## config.mk

```make
export PLATFORM = asap7
export DESIGN_NAME = tick_period_meter
export DESIGN_NICKNAME = d
export VERILOG_FILES = /design/src/rtl/tick_period_meter.sv
export SDC_FILE = /design/constraint.sdc
export NUM_CORES = 1
export LEC_CHECK = 0
export BUFFER_PORTS_ARGS = -buffer_cell BUFx2_ASAP7_75t_R
export CAP_MARGIN = 40
export CORE_MARGIN = 1.5
export CORE_UTILIZATION = 50
export CORNER = WC
export CTS_CLUSTER_SIZE = 8
export DETAILED_ROUTE_END_ITERATION = 7
export HOLD_SLACK_MARGIN = 6.0
export PLACE_DENSITY = 0.79
export SLEW_MARGIN = 20
export SYNTH_ARGS = -nofsm -noshare
export SYNTH_HDL_FRONTEND = slang
export SYNTH_SLANG_ARGS = --single-unit
```

## constraint.sdc

```tcl
# times in ps, capacitances in fF
create_clock -name clk -period 1040 [get_ports clk]
set_clock_uncertainty 15 [all_clocks]
set_input_delay 104 -clock clk [delete_from_list [all_inputs] [get_ports clk]]
set_output_delay 104 -clock clk [all_outputs]
set_load 1 [all_outputs]
```

## src/rtl/tick_period_meter.sv

```systemverilog
// tick_period_meter: measures the clk-cycle interval between rising edges
// of a (possibly asynchronous) tick line, single-shot or continuous.
// Ports: clk, rst (async, active-high), i_start, i_clear, i_event_in,
//        o_period, o_period_stb, o_valid, o_overflow, o_busy.
module tick_period_meter #(
  parameter int WIDTH       = 16,
  parameter int SYNC_STAGES = 2,
  parameter int CONTINUOUS  = 0
) (
  input  logic             clk,
  input  logic             rst,
  input  logic             i_start,
  input  logic             i_clear,
  input  logic             i_event_in,
  output logic [WIDTH-1:0] o_period,
  output logic             o_period_stb,
  output logic             o_valid,
  output logic             o_overflow,
  output logic             o_busy
);

  localparam logic [WIDTH-1:0] LP_MAX =
    {WIDTH{1'b1}};
  localparam logic [WIDTH-1:0] LP_MAX_M1 =
    {{(WIDTH-1){1'b1}}, 1'b0};
  localparam bit LP_CONT = (CONTINUOUS != 0);

  typedef enum logic [1:0] {
    S_IDLE,
    S_ARMED,
    S_MEAS,
    S_DONE
  } state_t;

  state_t                 r_state;
  state_t                 w_next;
  logic [SYNC_STAGES-1:0] r_sync;
  logic                   r_prev;
  logic                   w_edge;
  logic [WIDTH-1:0]       r_count;
  logic [WIDTH-1:0]       w_count;
  logic [WIDTH-1:0]       r_period;
  logic [WIDTH-1:0]       w_period;
  logic                   r_stb;
  logic                   w_stb;
  logic                   r_valid;
  logic                   w_valid;
  logic                   r_ovf;
  logic                   w_ovf;
  logic                   r_busy;
  logic                   w_busy;

  // Synchroniser chain plus one "prev" flop for rising-edge detect.
  always_ff @(posedge clk or posedge rst) begin
    if (rst) begin
      r_sync <= '0;
      r_prev <= 1'b0;
    end else begin
      r_sync <= {r_sync[SYNC_STAGES-2:0], i_event_in};
      r_prev <= r_sync[SYNC_STAGES-1];
    end
  end

  assign w_edge = r_sync[SYNC_STAGES-1] & ~r_prev;

  always_ff @(posedge clk or posedge rst) begin
    if (rst) begin
      r_state  <= S_IDLE;
      r_count  <= '0;
      r_period <= '0;
      r_stb    <= 1'b0;
      r_valid  <= 1'b0;
      r_ovf    <= 1'b0;
      r_busy   <= 1'b0;
    end else begin
      r_state  <= w_next;
      r_count  <= w_count;
      r_period <= w_period;
      r_stb    <= w_stb;
      r_valid  <= w_valid;
      r_ovf    <= w_ovf;
      r_busy   <= w_busy;
    end
  end

  // clear beats start; start beats a closing edge.
  always_comb begin
    w_next   = r_state;
    w_count  = r_count;
    w_period = r_period;
    w_stb    = 1'b0;
    w_valid  = r_valid;
    w_ovf    = r_ovf;
    if (i_clear) begin
      w_next  = S_IDLE;
      w_valid = 1'b0;
      w_ovf   = 1'b0;
    end else if (i_start) begin
      w_next  = S_ARMED;
      w_valid = 1'b0;
      w_ovf   = 1'b0;
    end else begin
      unique case (r_state)
        S_ARMED: begin
          if (w_edge) begin
            w_count = '0;
            w_next  = S_MEAS;
          end
        end
        S_MEAS: begin
          if (w_edge) begin
            // counter holds N-1 when the edge N cycles later arrives
            w_period = r_count + 1'b1;
            w_valid  = 1'b1;
            w_ovf    = 1'b0;
            w_stb    = 1'b1;
            if (LP_CONT) begin
              w_count = '0;
            end else begin
              w_next = S_DONE;
            end
          end else if (r_count == LP_MAX_M1) begin
            w_period = LP_MAX;
            w_valid  = 1'b1;
            w_ovf    = 1'b1;
            w_stb    = 1'b1;
            w_next   = LP_CONT ? S_ARMED : S_DONE;
          end else begin
            w_count = r_count + 1'b1;
          end
        end
        S_IDLE: begin
        end
        S_DONE: begin
        end
        default: begin
          w_next = S_IDLE;
        end
      endcase
    end
    w_busy = (w_next == S_ARMED) ||
             (w_next == S_MEAS);
  end

  assign o_period     = r_period;
  assign o_period_stb = r_stb;
  assign o_valid      = r_valid;
  assign o_overflow   = r_ovf;
  assign o_busy       = r_busy;

endmodule

```

==> results of run 1 <==
==> how the worst min path moves through the flow <==
stage / cells past startpoint / endpoint
2_1_floorplan: 1 / r_sync[1]
3_3_place_gp: 1 / r_sync[1]
3_5_place_dp: 1 / r_sync[1]
4_1_cts: 2 / r_count[11]
5_1_grt: 2 / r_count[3]
6_report: 2 / r_count[3]
==> cells in the final DEF, fill, tap and decap left out, drive strengths merged, types with 5 or more instances in the layout <==
master / n
OR3: 10
TIEHI: 41
AO221: 8
AOI22: 16
INV: 44
XNOR2: 13
AO21: 8
OR4: 5
NOR2: 10
BUF: 39
AND4: 8
AND2: 10
DFFASRHQN: 41
NAND2: 5
AND3: 8
==> repair_timing <==
| action | in CTS | in global routing |
|---|---|---|
| hold buffers | 1 | 0 |
| endpoints found under the hold margin | 1 | 0 |
| setup endpoints to repair | 0 | 0 |
==> flip-flops by register name (all words and copies together) (netlist names) <==
register	flops
r_sync	2
o_period	16
o_busy	1
r_prev	1
o_period_stb	1
r_count	16
r_state	2
o_valid	1
o_overflow	1
==> routing by layer <==
| layer | global-route usage, % | vias up | share of wire (%) |
|---|---|---|---|
| M7 | 0 | - | 0 |
| M6 | 0 | 0 | 0 |
| M5 | 1.133 | 0 | 1.3 |
| M4 | 1.969 | 17 | 8.2 |
| M3 | 12.69 | 106 | 53 |
| M2 | 12.85 | 1273 | 37 |
| M1 | - | 851 | - |
==> cell type report <==
type / count / share of cell area, %
timing repair buffer: 32 / 7.156
sequential: 41 / 39.73
tap: 58 / 4.324
tie: 41 / 4.584
inverter: 44 / 4.957
clock buffer: 7 / 1.565
multi-input combinational: 126 / 37.68
==> metrics by stage <==
stage,power (mW),worst slack [ps],area (um^2),std cells
after floorplan,0.03839,547.2,35.31,265
after global placement,0.04031,423.6,37.53,335
after detailed placement,0.04084,418.6,38.14,339
after CTS,0.05813,411.1,38.83,347
after global routing,0.05998,424.6,39.12,349
final,0.05817,436.6,39.12,349
==> kinds of logic after synthesis <==
group                     Yosys count  share of synthesized area [%]
and+or+nand+nor                    67                          19.29
buffers and inverters              57                          9.644
AOI/OAI and AO/OA                  46                          18.29
DFF                                41                          46.31
xor gates and xnor gates           13                          6.342
other                               1                         0.1303
==> worst max-delay path, cell delays in order (launching register included) <==
cell and delay [ps]:
DFFASRHQNx1 139, OR4x1 77, OR2x2 40, OR4x1 87, BUFx6f 49, AO21x1 33, BUFx2 81, AOI22x1 39
==> power groups by stage <==
stage,logic [mW],registers (mW),clock network (mW)
finish,0.00843,0.0315,0.0182
floorplan,0.00631,0.0321,0
detailed placement,0.00840,0.0324,0
global placement,0.00790,0.0324,0
CTS,0.00845,0.0316,0.0181
global route,0.00900,0.0317,0.0193
==> reports/results.tsv, run 1 <==
stage	metric	value	unit
critical_path	CP arrival	634	ps
timing	smallest hold slack	16.94	ps
global_route	first-pass GRT wire length	966	um
power	Psw	0.01801	mW
power	Clock power frac	31.3	%
critical_path	critical path fanouts, max	17	
yosys	top cell type's share of synthesized area	46.31	%
power	Power Dens Cells	1487	mW/mm^2
route	# DRC	0	
power	Sw Ratio	30.96	%
route	WL final	594	um
power	Pint	0.03976	mW
route	DR pass1 iterations	4	
global_route	GR Overflow Total	0	
timing	RSZ-0062 raised after global routing	no	
yosys	Yosys cell types	30	
clock_network	CTS tree	built	
route	initial DRC count	97	
clock_network	worst-skew pair later-pin latency	80	ps
power	Peak VDD IR	0.0004796	V
cells_and_area	Net count, final	296	
die	height of the die	11.19	um
yosys	warnings from Yosys	1	
timing	FMAX	1657	MHz
yosys	Post-Syn Area per Cell	0.1492	um^2
critical_path	Setup crit end	o_period[0]	
die	CORE AREA	63.85	um^2
clock_network	clock sink total	41	
timing	Rel. slew slack	44.93	%
die	initial core utilization	52.57	%
clock_network	Worst-path clk slew	54	ps
job	Max Cap Viol	0	
yosys	Synth Flop Type	DFFASRHQNx1	
cells_and_area	Inserted Diodes	0	
die	FP Rows	29	
place	RD Place Congestion	0.5098	
cells_and_area	number of fill cells	336	
timing	# setup viols final	0	
clock_network	deepest level of the CTS H-tree	2	
route	drt via density	6.438	
route	M2 WL	220	um
critical_path	Worst Reg-to-Reg Cells	7	
cells_and_area	FF/Latch Area	15.54	um^2
yosys	synth top area cells	DFFASRHQNx1, AOI22x1, INVx1, XNOR2x2, AND2x2	
place	PortBufs	24	
route	vias	2247	
critical_path	reg2reg end	o_period[0]	
power	Seq pwr share	54.2	%
cells_and_area	area occupied by multi-input gates	14.74	um^2
global_route	vias in the first global route	2060	
global_route	pin count of the biggest net entering global routing	22	
die	die area	125.3	um^2
critical_path	Reg2Reg Setup Slack	437	ps
yosys	Synth top cells by count	INVx1, DFFASRHQNx1, AOI22x1	
critical_path	CP endpoint kind	flip-flop	
yosys	largest area contributor in the netlist	DFFASRHQNx1	
timing	max-slew violations	0	
cells_and_area	Final Util	61.27	%
cells_and_area	synth-to-layout area growth	16.55	%
timing	Tcrit/Tclk final	58.02	%
power	combinational power share	14.5	%
route	drt wl/cell	1.702	um
yosys	top-count cell post-synth	INVx1	
yosys	sequential share of the synthesized area	46.31	%
timing	setup TNS	0	ps
hold_path	class of the worst hold path	primary input to asynchronous set/reset pin	
clock_network	post-CTS sizing	0	
clock_network	CTS buffer count	5	
timing	Tmin final	603.4	ps
critical_path	Worst R2R Start	r_count[8]	
yosys	ys async rst share	100.0	%
route	DR WL M4	49	um
critical_path	WS Path Type	flip-flop to flip-flop	
timing	Worst-Margin Slew	176.2	ps
timing	Hold Vio Cnt, Final	0	
die	I/O pin count	25	
power	Static Leak	403.0	nW
clock_network	postcts setup bufs	0	
status	status	finished clean	
route	routed wl M3	314	um
route	ANT nets after route	0	
clock_network	CTS max path bufs	2	
yosys	Cells after Synth	225	
place	DP HPWL	445.2	um
critical_path	crit path from	r_count[8]	
critical_path	Worst EP required	1070	ps
cells_and_area	share of layout cells above drive strength 1	27.49	%
die	Horiz. Die Dim	11.19	um
yosys	flops & latches, synth	41	
yosys	Syn Std Cell Area	33.56	um^2
global_route	Total GRT Usage	5.930	%
clock_network	Root Buffer	BUFx2	
critical_path	startpoint types	flip-flop	
Power figures use the tool's default switching activity.
==> inputs of run 2 (changes only) <==
Clock period 1040 ps to 560 ps, I/O delays scaled along.
==> run 2 against run 1 <==
- fmax increased by 15%
- setup slack got worse by 400 ps
- sequential share of layout area decreased by 0.81 points
- critical path type unchanged
- combinational power increased by 99%
- sequential power increased by 83%
==> reports/results.tsv, run 2 (same netlist as run 1, synthesis figures left out) <==
stage	metric	value	unit	change
clock_network	Worst-path clk slew	57	ps	+3 ps
timing	setup TNS	0	ps	unchanged
cells_and_area	Net count, final	310		+4.7%
timing	Worst-Margin Slew	204.1	ps	+27.88 ps
power	Clock power frac	35.8	%	+4.5 points
clock_network	deepest level of the CTS H-tree	2		unchanged
route	ANT nets after route	0		unchanged
hold_path	hold path depth	4		
clock_network	CTS buffer count	5		unchanged
place	worst slack at placement	51.20	ps	-367.4 ps
route	DR pass1 iterations	4		unchanged
critical_path	CP max stage delay	111	ps	-28 ps
status	status	finished clean		
global_route	Total GRT Usage	6.261	%	+0.33 points
clock_network	postcts setup bufs	0		unchanged
critical_path	Reg2Reg Setup Slack	34	ps	-403 ps
critical_path	startpoint types	flip-flop		
power	combinational power share	14.4	%	about the same
global_route	vias in the first global route	2110		+2.4%
route	routed wl M3	319	um	+1.6%
clock_network	Root Buffer	BUFx2		
clock_network	clock sink total	41		unchanged
critical_path	Worst EP required	591	ps	-479 ps
route	# DRC	0		unchanged
die	CORE AREA	63.85	um^2	unchanged
route	drt wl/cell	1.690	um	-0.73%
timing	smallest hold slack	17.67	ps	+0.7305 ps
power	Seq pwr share	49.7	%	-4.5 points
critical_path	Worst R2R Start	r_count[8]		
critical_path	Top delay family on crit path	simple AND/OR/NAND/NOR gates		
cells_and_area	Final Util	62.55	%	+1.3 points
cells_and_area	share of layout cells above drive strength 1	31.05	%	+3.6 points
critical_path	WS Path Type	flip-flop to flip-flop		
place	PortBufs	24		unchanged
timing	Tmin final	526.1	ps	-77.31 ps
hold_path	HP Start	i_clear		
timing	RSZ-0062 raised after global routing	no		
global_route	first-pass GRT wire length	1003	um	+3.8%
die	die area	125.3	um^2	unchanged
power	Pint	0.08130	mW	+100%
cells_and_area	synth-to-layout area growth	18.98	%	
route	WL final	615	um	+3.5%
global_route	pin count of the biggest net entering global routing	33		+50%
power	Power Dens Cells	2905	mW/mm^2	+95%
timing	max-slew violations	0		unchanged
critical_path	reg2reg end	o_period[14]		
critical_path	critical path fanouts, max	17		unchanged
timing	# setup viols final	0		unchanged
critical_path	Crit path top cell by count	OR4x1		
critical_path	CP endpoint kind	flip-flop		
power	Peak VDD IR	0.0009616	V	+100%
critical_path	CP bufs+invs	1		-1
critical_path	critical path's slowest cell	DFFASRHQNx1		
clock_network	worst-skew pair later-pin latency	82	ps	+3 ps
critical_path	Worst Reg-to-Reg Cells	6		-1
power	Psw	0.03429	mW	+90%
timing	FMAX	1901	MHz	+15%
job	Max Cap Viol	0		unchanged
timing	final worst slack	33.92	ps	-402.7 ps
power	Static Leak	409.4	nW	+1.6%
power	Sw Ratio	29.56	%	-1.4 points
route	drt via density	6.346		-1.4%
die	height of the die	11.19	um	unchanged
global_route	GR Overflow Total	0		unchanged
die	I/O pin count	25		unchanged
timing	Hold Vio Cnt, Final	0		unchanged
clock_network	CTS max path bufs	2		unchanged
die	initial core utilization	52.57	%	unchanged
route	DR WL M4	57	um	+16%
cells_and_area	Inserted Diodes	0		unchanged
critical_path	CP arrival	557	ps	-76 ps
die	Horiz. Die Dim	11.19	um	unchanged
hold_path	class of the worst hold path	primary input to flip-flop		
cells_and_area	commonest non-fill, non-tap cell in the layout	BUFx2		
die	FP Rows	29		unchanged
timing	Rel. slew slack	36.22	%	-8.7 points
cells_and_area	highest-count cells in the layout ignoring fill and taps	BUFx2, INVx1, DFFASRHQNx1, TIEHIx1, AOI22x1		
timing	Tcrit/Tclk final	93.94	%	+36 points
route	vias	2310		+2.8%
place	DP HPWL	455.2	um	+2.2%
critical_path	crit path cell chain	OR4x1, OR2x2, OR4x1, AO21x1, BUFx3, AOI22x1		
hold_path	worst hold endpoint	r_state[0]		
route	M2 WL	226	um	+2.7%
place	RD Place Congestion	0.5171		+1.4%
clock_network	CTS tree	built		
route	initial DRC count	62		-36%
route	top sig layer	M5		
[run 2: cell count changes in the layout (fill, tap and decap cells not counted), sizes merged]
cell / delta
BUF: +15
[run 2: worst max-delay path by stage]
stage,from,to,slack [ps],cells after the start
global placement,r_count[8],o_period[14],53,6
CTS,r_count[8],o_period[14],37,6
detailed placement,r_count[8],o_period[14],51,6
floorplan,r_count[1],o_period[14],67,7
finish,r_count[8],o_period[14],34,6
global route,r_count[8],o_period[14],20,6
[run 2: per-stage QoR]
stage	power, mW	cell area (um^2)	cells
floorplan	0.07098	35.31	265
global route	0.1201	39.93	364
global placement	0.07540	38.65	350
CTS	0.1166	39.93	364
finish	0.1160	39.93	364
detailed placement	0.07554	38.65	350
[run 2: routing by layer]
metal | global-route usage (%) | vias up
M7 | 0 | -
M6 | 0 | 0
M5 | 1.433 | 0
M4 | 2.130 | 21
M3 | 13.03 | 145
M2 | 13.76 | 1266
M1 | - | 878
[run 2: worst min-delay path, stage by stage]
cell	delay, ps
BUFx2	19
BUFx2	29
INVx1	12
AND2x2	28
[run 2: timing repair]
action	4_1_cts	5_1_grt
hold buffers	6	0
endpoints found under the hold margin	27	0
resized for setup	0	0
[run 2: final cells by class]
type | count | area, um^2
tie | 41 | 1.793
tap | 58 | 1.691
multi-input combinational | 126 | 14.74
sequential | 41 | 15.54
fill | 360 | 23.91
inverter | 44 | 1.939
timing repair buffer | 46 | 3.383
clock buffer | 8 | 0.8456
[run 2: power by group through the flow]
stage               registers [mW]  logic (mW)  clock network [mW]
global route                0.0581      0.0179              0.0442
detailed placement          0.0593      0.0162                   0
global placement            0.0594      0.0160                   0
finish                      0.0577      0.0168              0.0415
CTS                         0.0577      0.0168              0.0421
floorplan                   0.0595      0.0115                   0
==> inputs of run 3 (changes only) <==
Settings changed: PLACE_DENSITY 0.79 to 0.75.
==> run 3 against run 2 <==
- setup slack worse by 4.5 ps
- cell area is essentially flat
- flip-flop and latch count stayed put
- wire length decreased by 1.3%
- non-clock buffer count grew 2
- die area unchanged
- clock-buffer cell count decreased by 1
==> reports/results.tsv, run 3 (same netlist as run 1, synthesis figures left out) <==
stage	metric	value	unit	change
clock_network	worst-skew pair later-pin latency	79	ps	-3 ps
power	Pint	0.07569	mW	-6.9%
die	Horiz. Die Dim	11.19	um	unchanged
route	initial DRC count	87		+40%
global_route	GR Overflow Total	0		unchanged
power	Peak VDD IR	0.0007739	V	-20%
place	placed cell areas	38.78	um^2	+0.34%
global_route	Total GRT Usage	6.108	%	-0.15 points
timing	# setup viols final	0		unchanged
cells_and_area	commonest non-fill, non-tap cell in the layout	BUFx2		
place	PortBufs	24		unchanged
route	# DRC	0		unchanged
cells_and_area	Inserted Diodes	0		unchanged
route	ANT nets after route	0		unchanged
timing	Worst-Margin Slew	194.1	ps	-9.975 ps
die	FP Rows	29		unchanged
clock_network	CTS buffer count	5		unchanged
power	Clock power frac	31.6	%	-4.2 points
die	die area	125.3	um^2	unchanged
critical_path	critical path fanouts, max	8		-9
die	initial core utilization	52.57	%	unchanged
route	WL final	607	um	-1.3%
timing	Tmin final	530.6	ps	+4.517 ps
timing	max-slew violations	0		unchanged
timing	Rel. slew slack	39.34	%	+3.1 points
critical_path	CP arrival	562	ps	+5 ps
critical_path	CP endpoint kind	flip-flop		
job	Max Cap Viol	0		unchanged
clock_network	Root Buffer	BUFx2		
clock_network	post-CTS sizing	0		unchanged
die	height of the die	11.19	um	unchanged
power	Seq pwr share	51.3	%	+1.6 points
route	drt wl/cell	1.658	um	-1.8%
cells_and_area	fin area	39.91	um^2	about the same
critical_path	startpoint types	flip-flop		
clock_network	postcts setup bufs	0		unchanged
cells_and_area	Net count, final	312		+0.65%
cells_and_area	synth-to-layout area growth	18.90	%	about the same
critical_path	WS Path Type	flip-flop to flip-flop		
route	drt via density	6.399		+0.83%
route	routed wl M3	324	um	+1.6%
clock_network	clock sink total	41		unchanged
route	vias	2342		+1.4%
place	worst slack at placement	40.14	ps	-11.05 ps
clock_network	CTS max path bufs	2		unchanged
power	Power Dens Cells	2766	mW/mm^2	-4.8%
route	DR WL M4	55	um	-3.5%
power	combinational power share	17.1	%	+2.7 points
place	RD Place Congestion	0.5080		-1.8%
cells_and_area	Non-Filler Instances	366		+0.55%
power	Sw Ratio	31.07	%	+1.5 points
route	M2 WL	216	um	-4.4%
cells_and_area	highest-count cells in the layout ignoring fill and taps	BUFx2, INVx1, DFFASRHQNx1, TIEHIx1, AOI22x1		
global_route	first-pass GRT wire length	984	um	-1.9%
clock_network	deepest level of the CTS H-tree	2		unchanged
timing	setup TNS	0	ps	unchanged
timing	FMAX	1885	MHz	-0.85%
timing	RSZ-0062 raised after global routing	no		
route	DR pass1 iterations	3		-1
clock_network	CTS Hold Bufs	6		unchanged
timing	Hold Vio Cnt, Final	0		unchanged
cells_and_area	number of fill cells	340		-5.6%
cells_and_area	share of layout cells above drive strength 1	31.49	%	+0.45 points
die	I/O pin count	25		unchanged
hold_path	class of the worst hold path	primary input to flip-flop		
global_route	vias in the first global route	2121		+0.52%
power	Static Leak	406.4	nW	-0.75%
die	CORE AREA	63.85	um^2	unchanged
critical_path	Worst EP required	592	ps	about the same
clock_network	Worst-path clk slew	56	ps	about the same
status	status	finished clean		
power	Psw	0.03430	mW	about the same
timing	Tcrit/Tclk final	94.75	%	+0.81 points
clock_network	CTS tree	built		
place	Placed Cells	352		+0.57%
critical_path	Reg2Reg Setup Slack	29	ps	-5 ps
timing	final worst slack	29.41	ps	-4.517 ps
global_route	pin count of the biggest net entering global routing	29		-12%
place	DP HPWL	449	um	-1.4%
## run 3: through the flow
stage / total power [mW] / utilization (%) / hold WS, ps
2_1_floorplan: 0.07098 / - / 22.14
3_3_place_gp: 0.07642 / 60.74 / 47.91
6_report: 0.1104 / 62.50 / 17.77
5_1_grt: 0.1147 / 62.50 / 11.55
3_5_place_dp: 0.07659 / 60.74 / 47.94
4_1_cts: 0.1110 / 62.50 / 15.34
## run 3: final timing paths
check / startpoint / endpoint / cells past startpoint
worst max-delay path: r_count[4] / o_period[14] / 5
worst min-delay path: i_clear / r_state[0] / 4
worst max register to register: r_count[4] / o_period[14] / 5
worst min register to register: r_sync[0] / r_sync[1] / 1
max in group asynchronous: rst / r_count[15] / 4
min in group asynchronous: rst / r_count[3] / 3
## run 3: power by group through the flow
stage               registers [mW]  clock network [mW]  logic (mW)
finish                      0.0567              0.0349      0.0189
global route                0.0570              0.0378      0.0200
CTS                         0.0567              0.0355      0.0188
detailed placement          0.0583                   0      0.0182
global placement            0.0583                   0      0.0181
floorplan                   0.0595                   0      0.0115
## run 3: area by class of cell
class | instances | area, um^2 | share of cell area [%]
tie | 41 | 1.793 | 4.494
clock buffer | 7 | 0.6124 | 1.535
inverter | 44 | 1.939 | 4.859
multi-input combinational | 126 | 14.74 | 36.94
timing repair buffer | 48 | 3.514 | 8.805
sequential | 41 | 15.54 | 38.95
tap | 58 | 1.691 | 4.238
clock inverter | 1 | 0.07290 | 0.1827
## run 3: critical path: stages, from the launching register on
cell and delay (ps):
DFFASRHQNx1 127, OR5x1 115, OR4x1 106, OR3x1 69, XNOR2x1 40, AOI22x1 23
## run 3: per-layer routing
layer  up-vias  track usage, %  share of wire [%]
M6           0               0                  0
M5           0           1.367                1.8
M3         128           13.18                 53
M2        1313           13.11                 36
M4          19           1.808                9.1
M7           -               0                  0
M1         882               -                  -
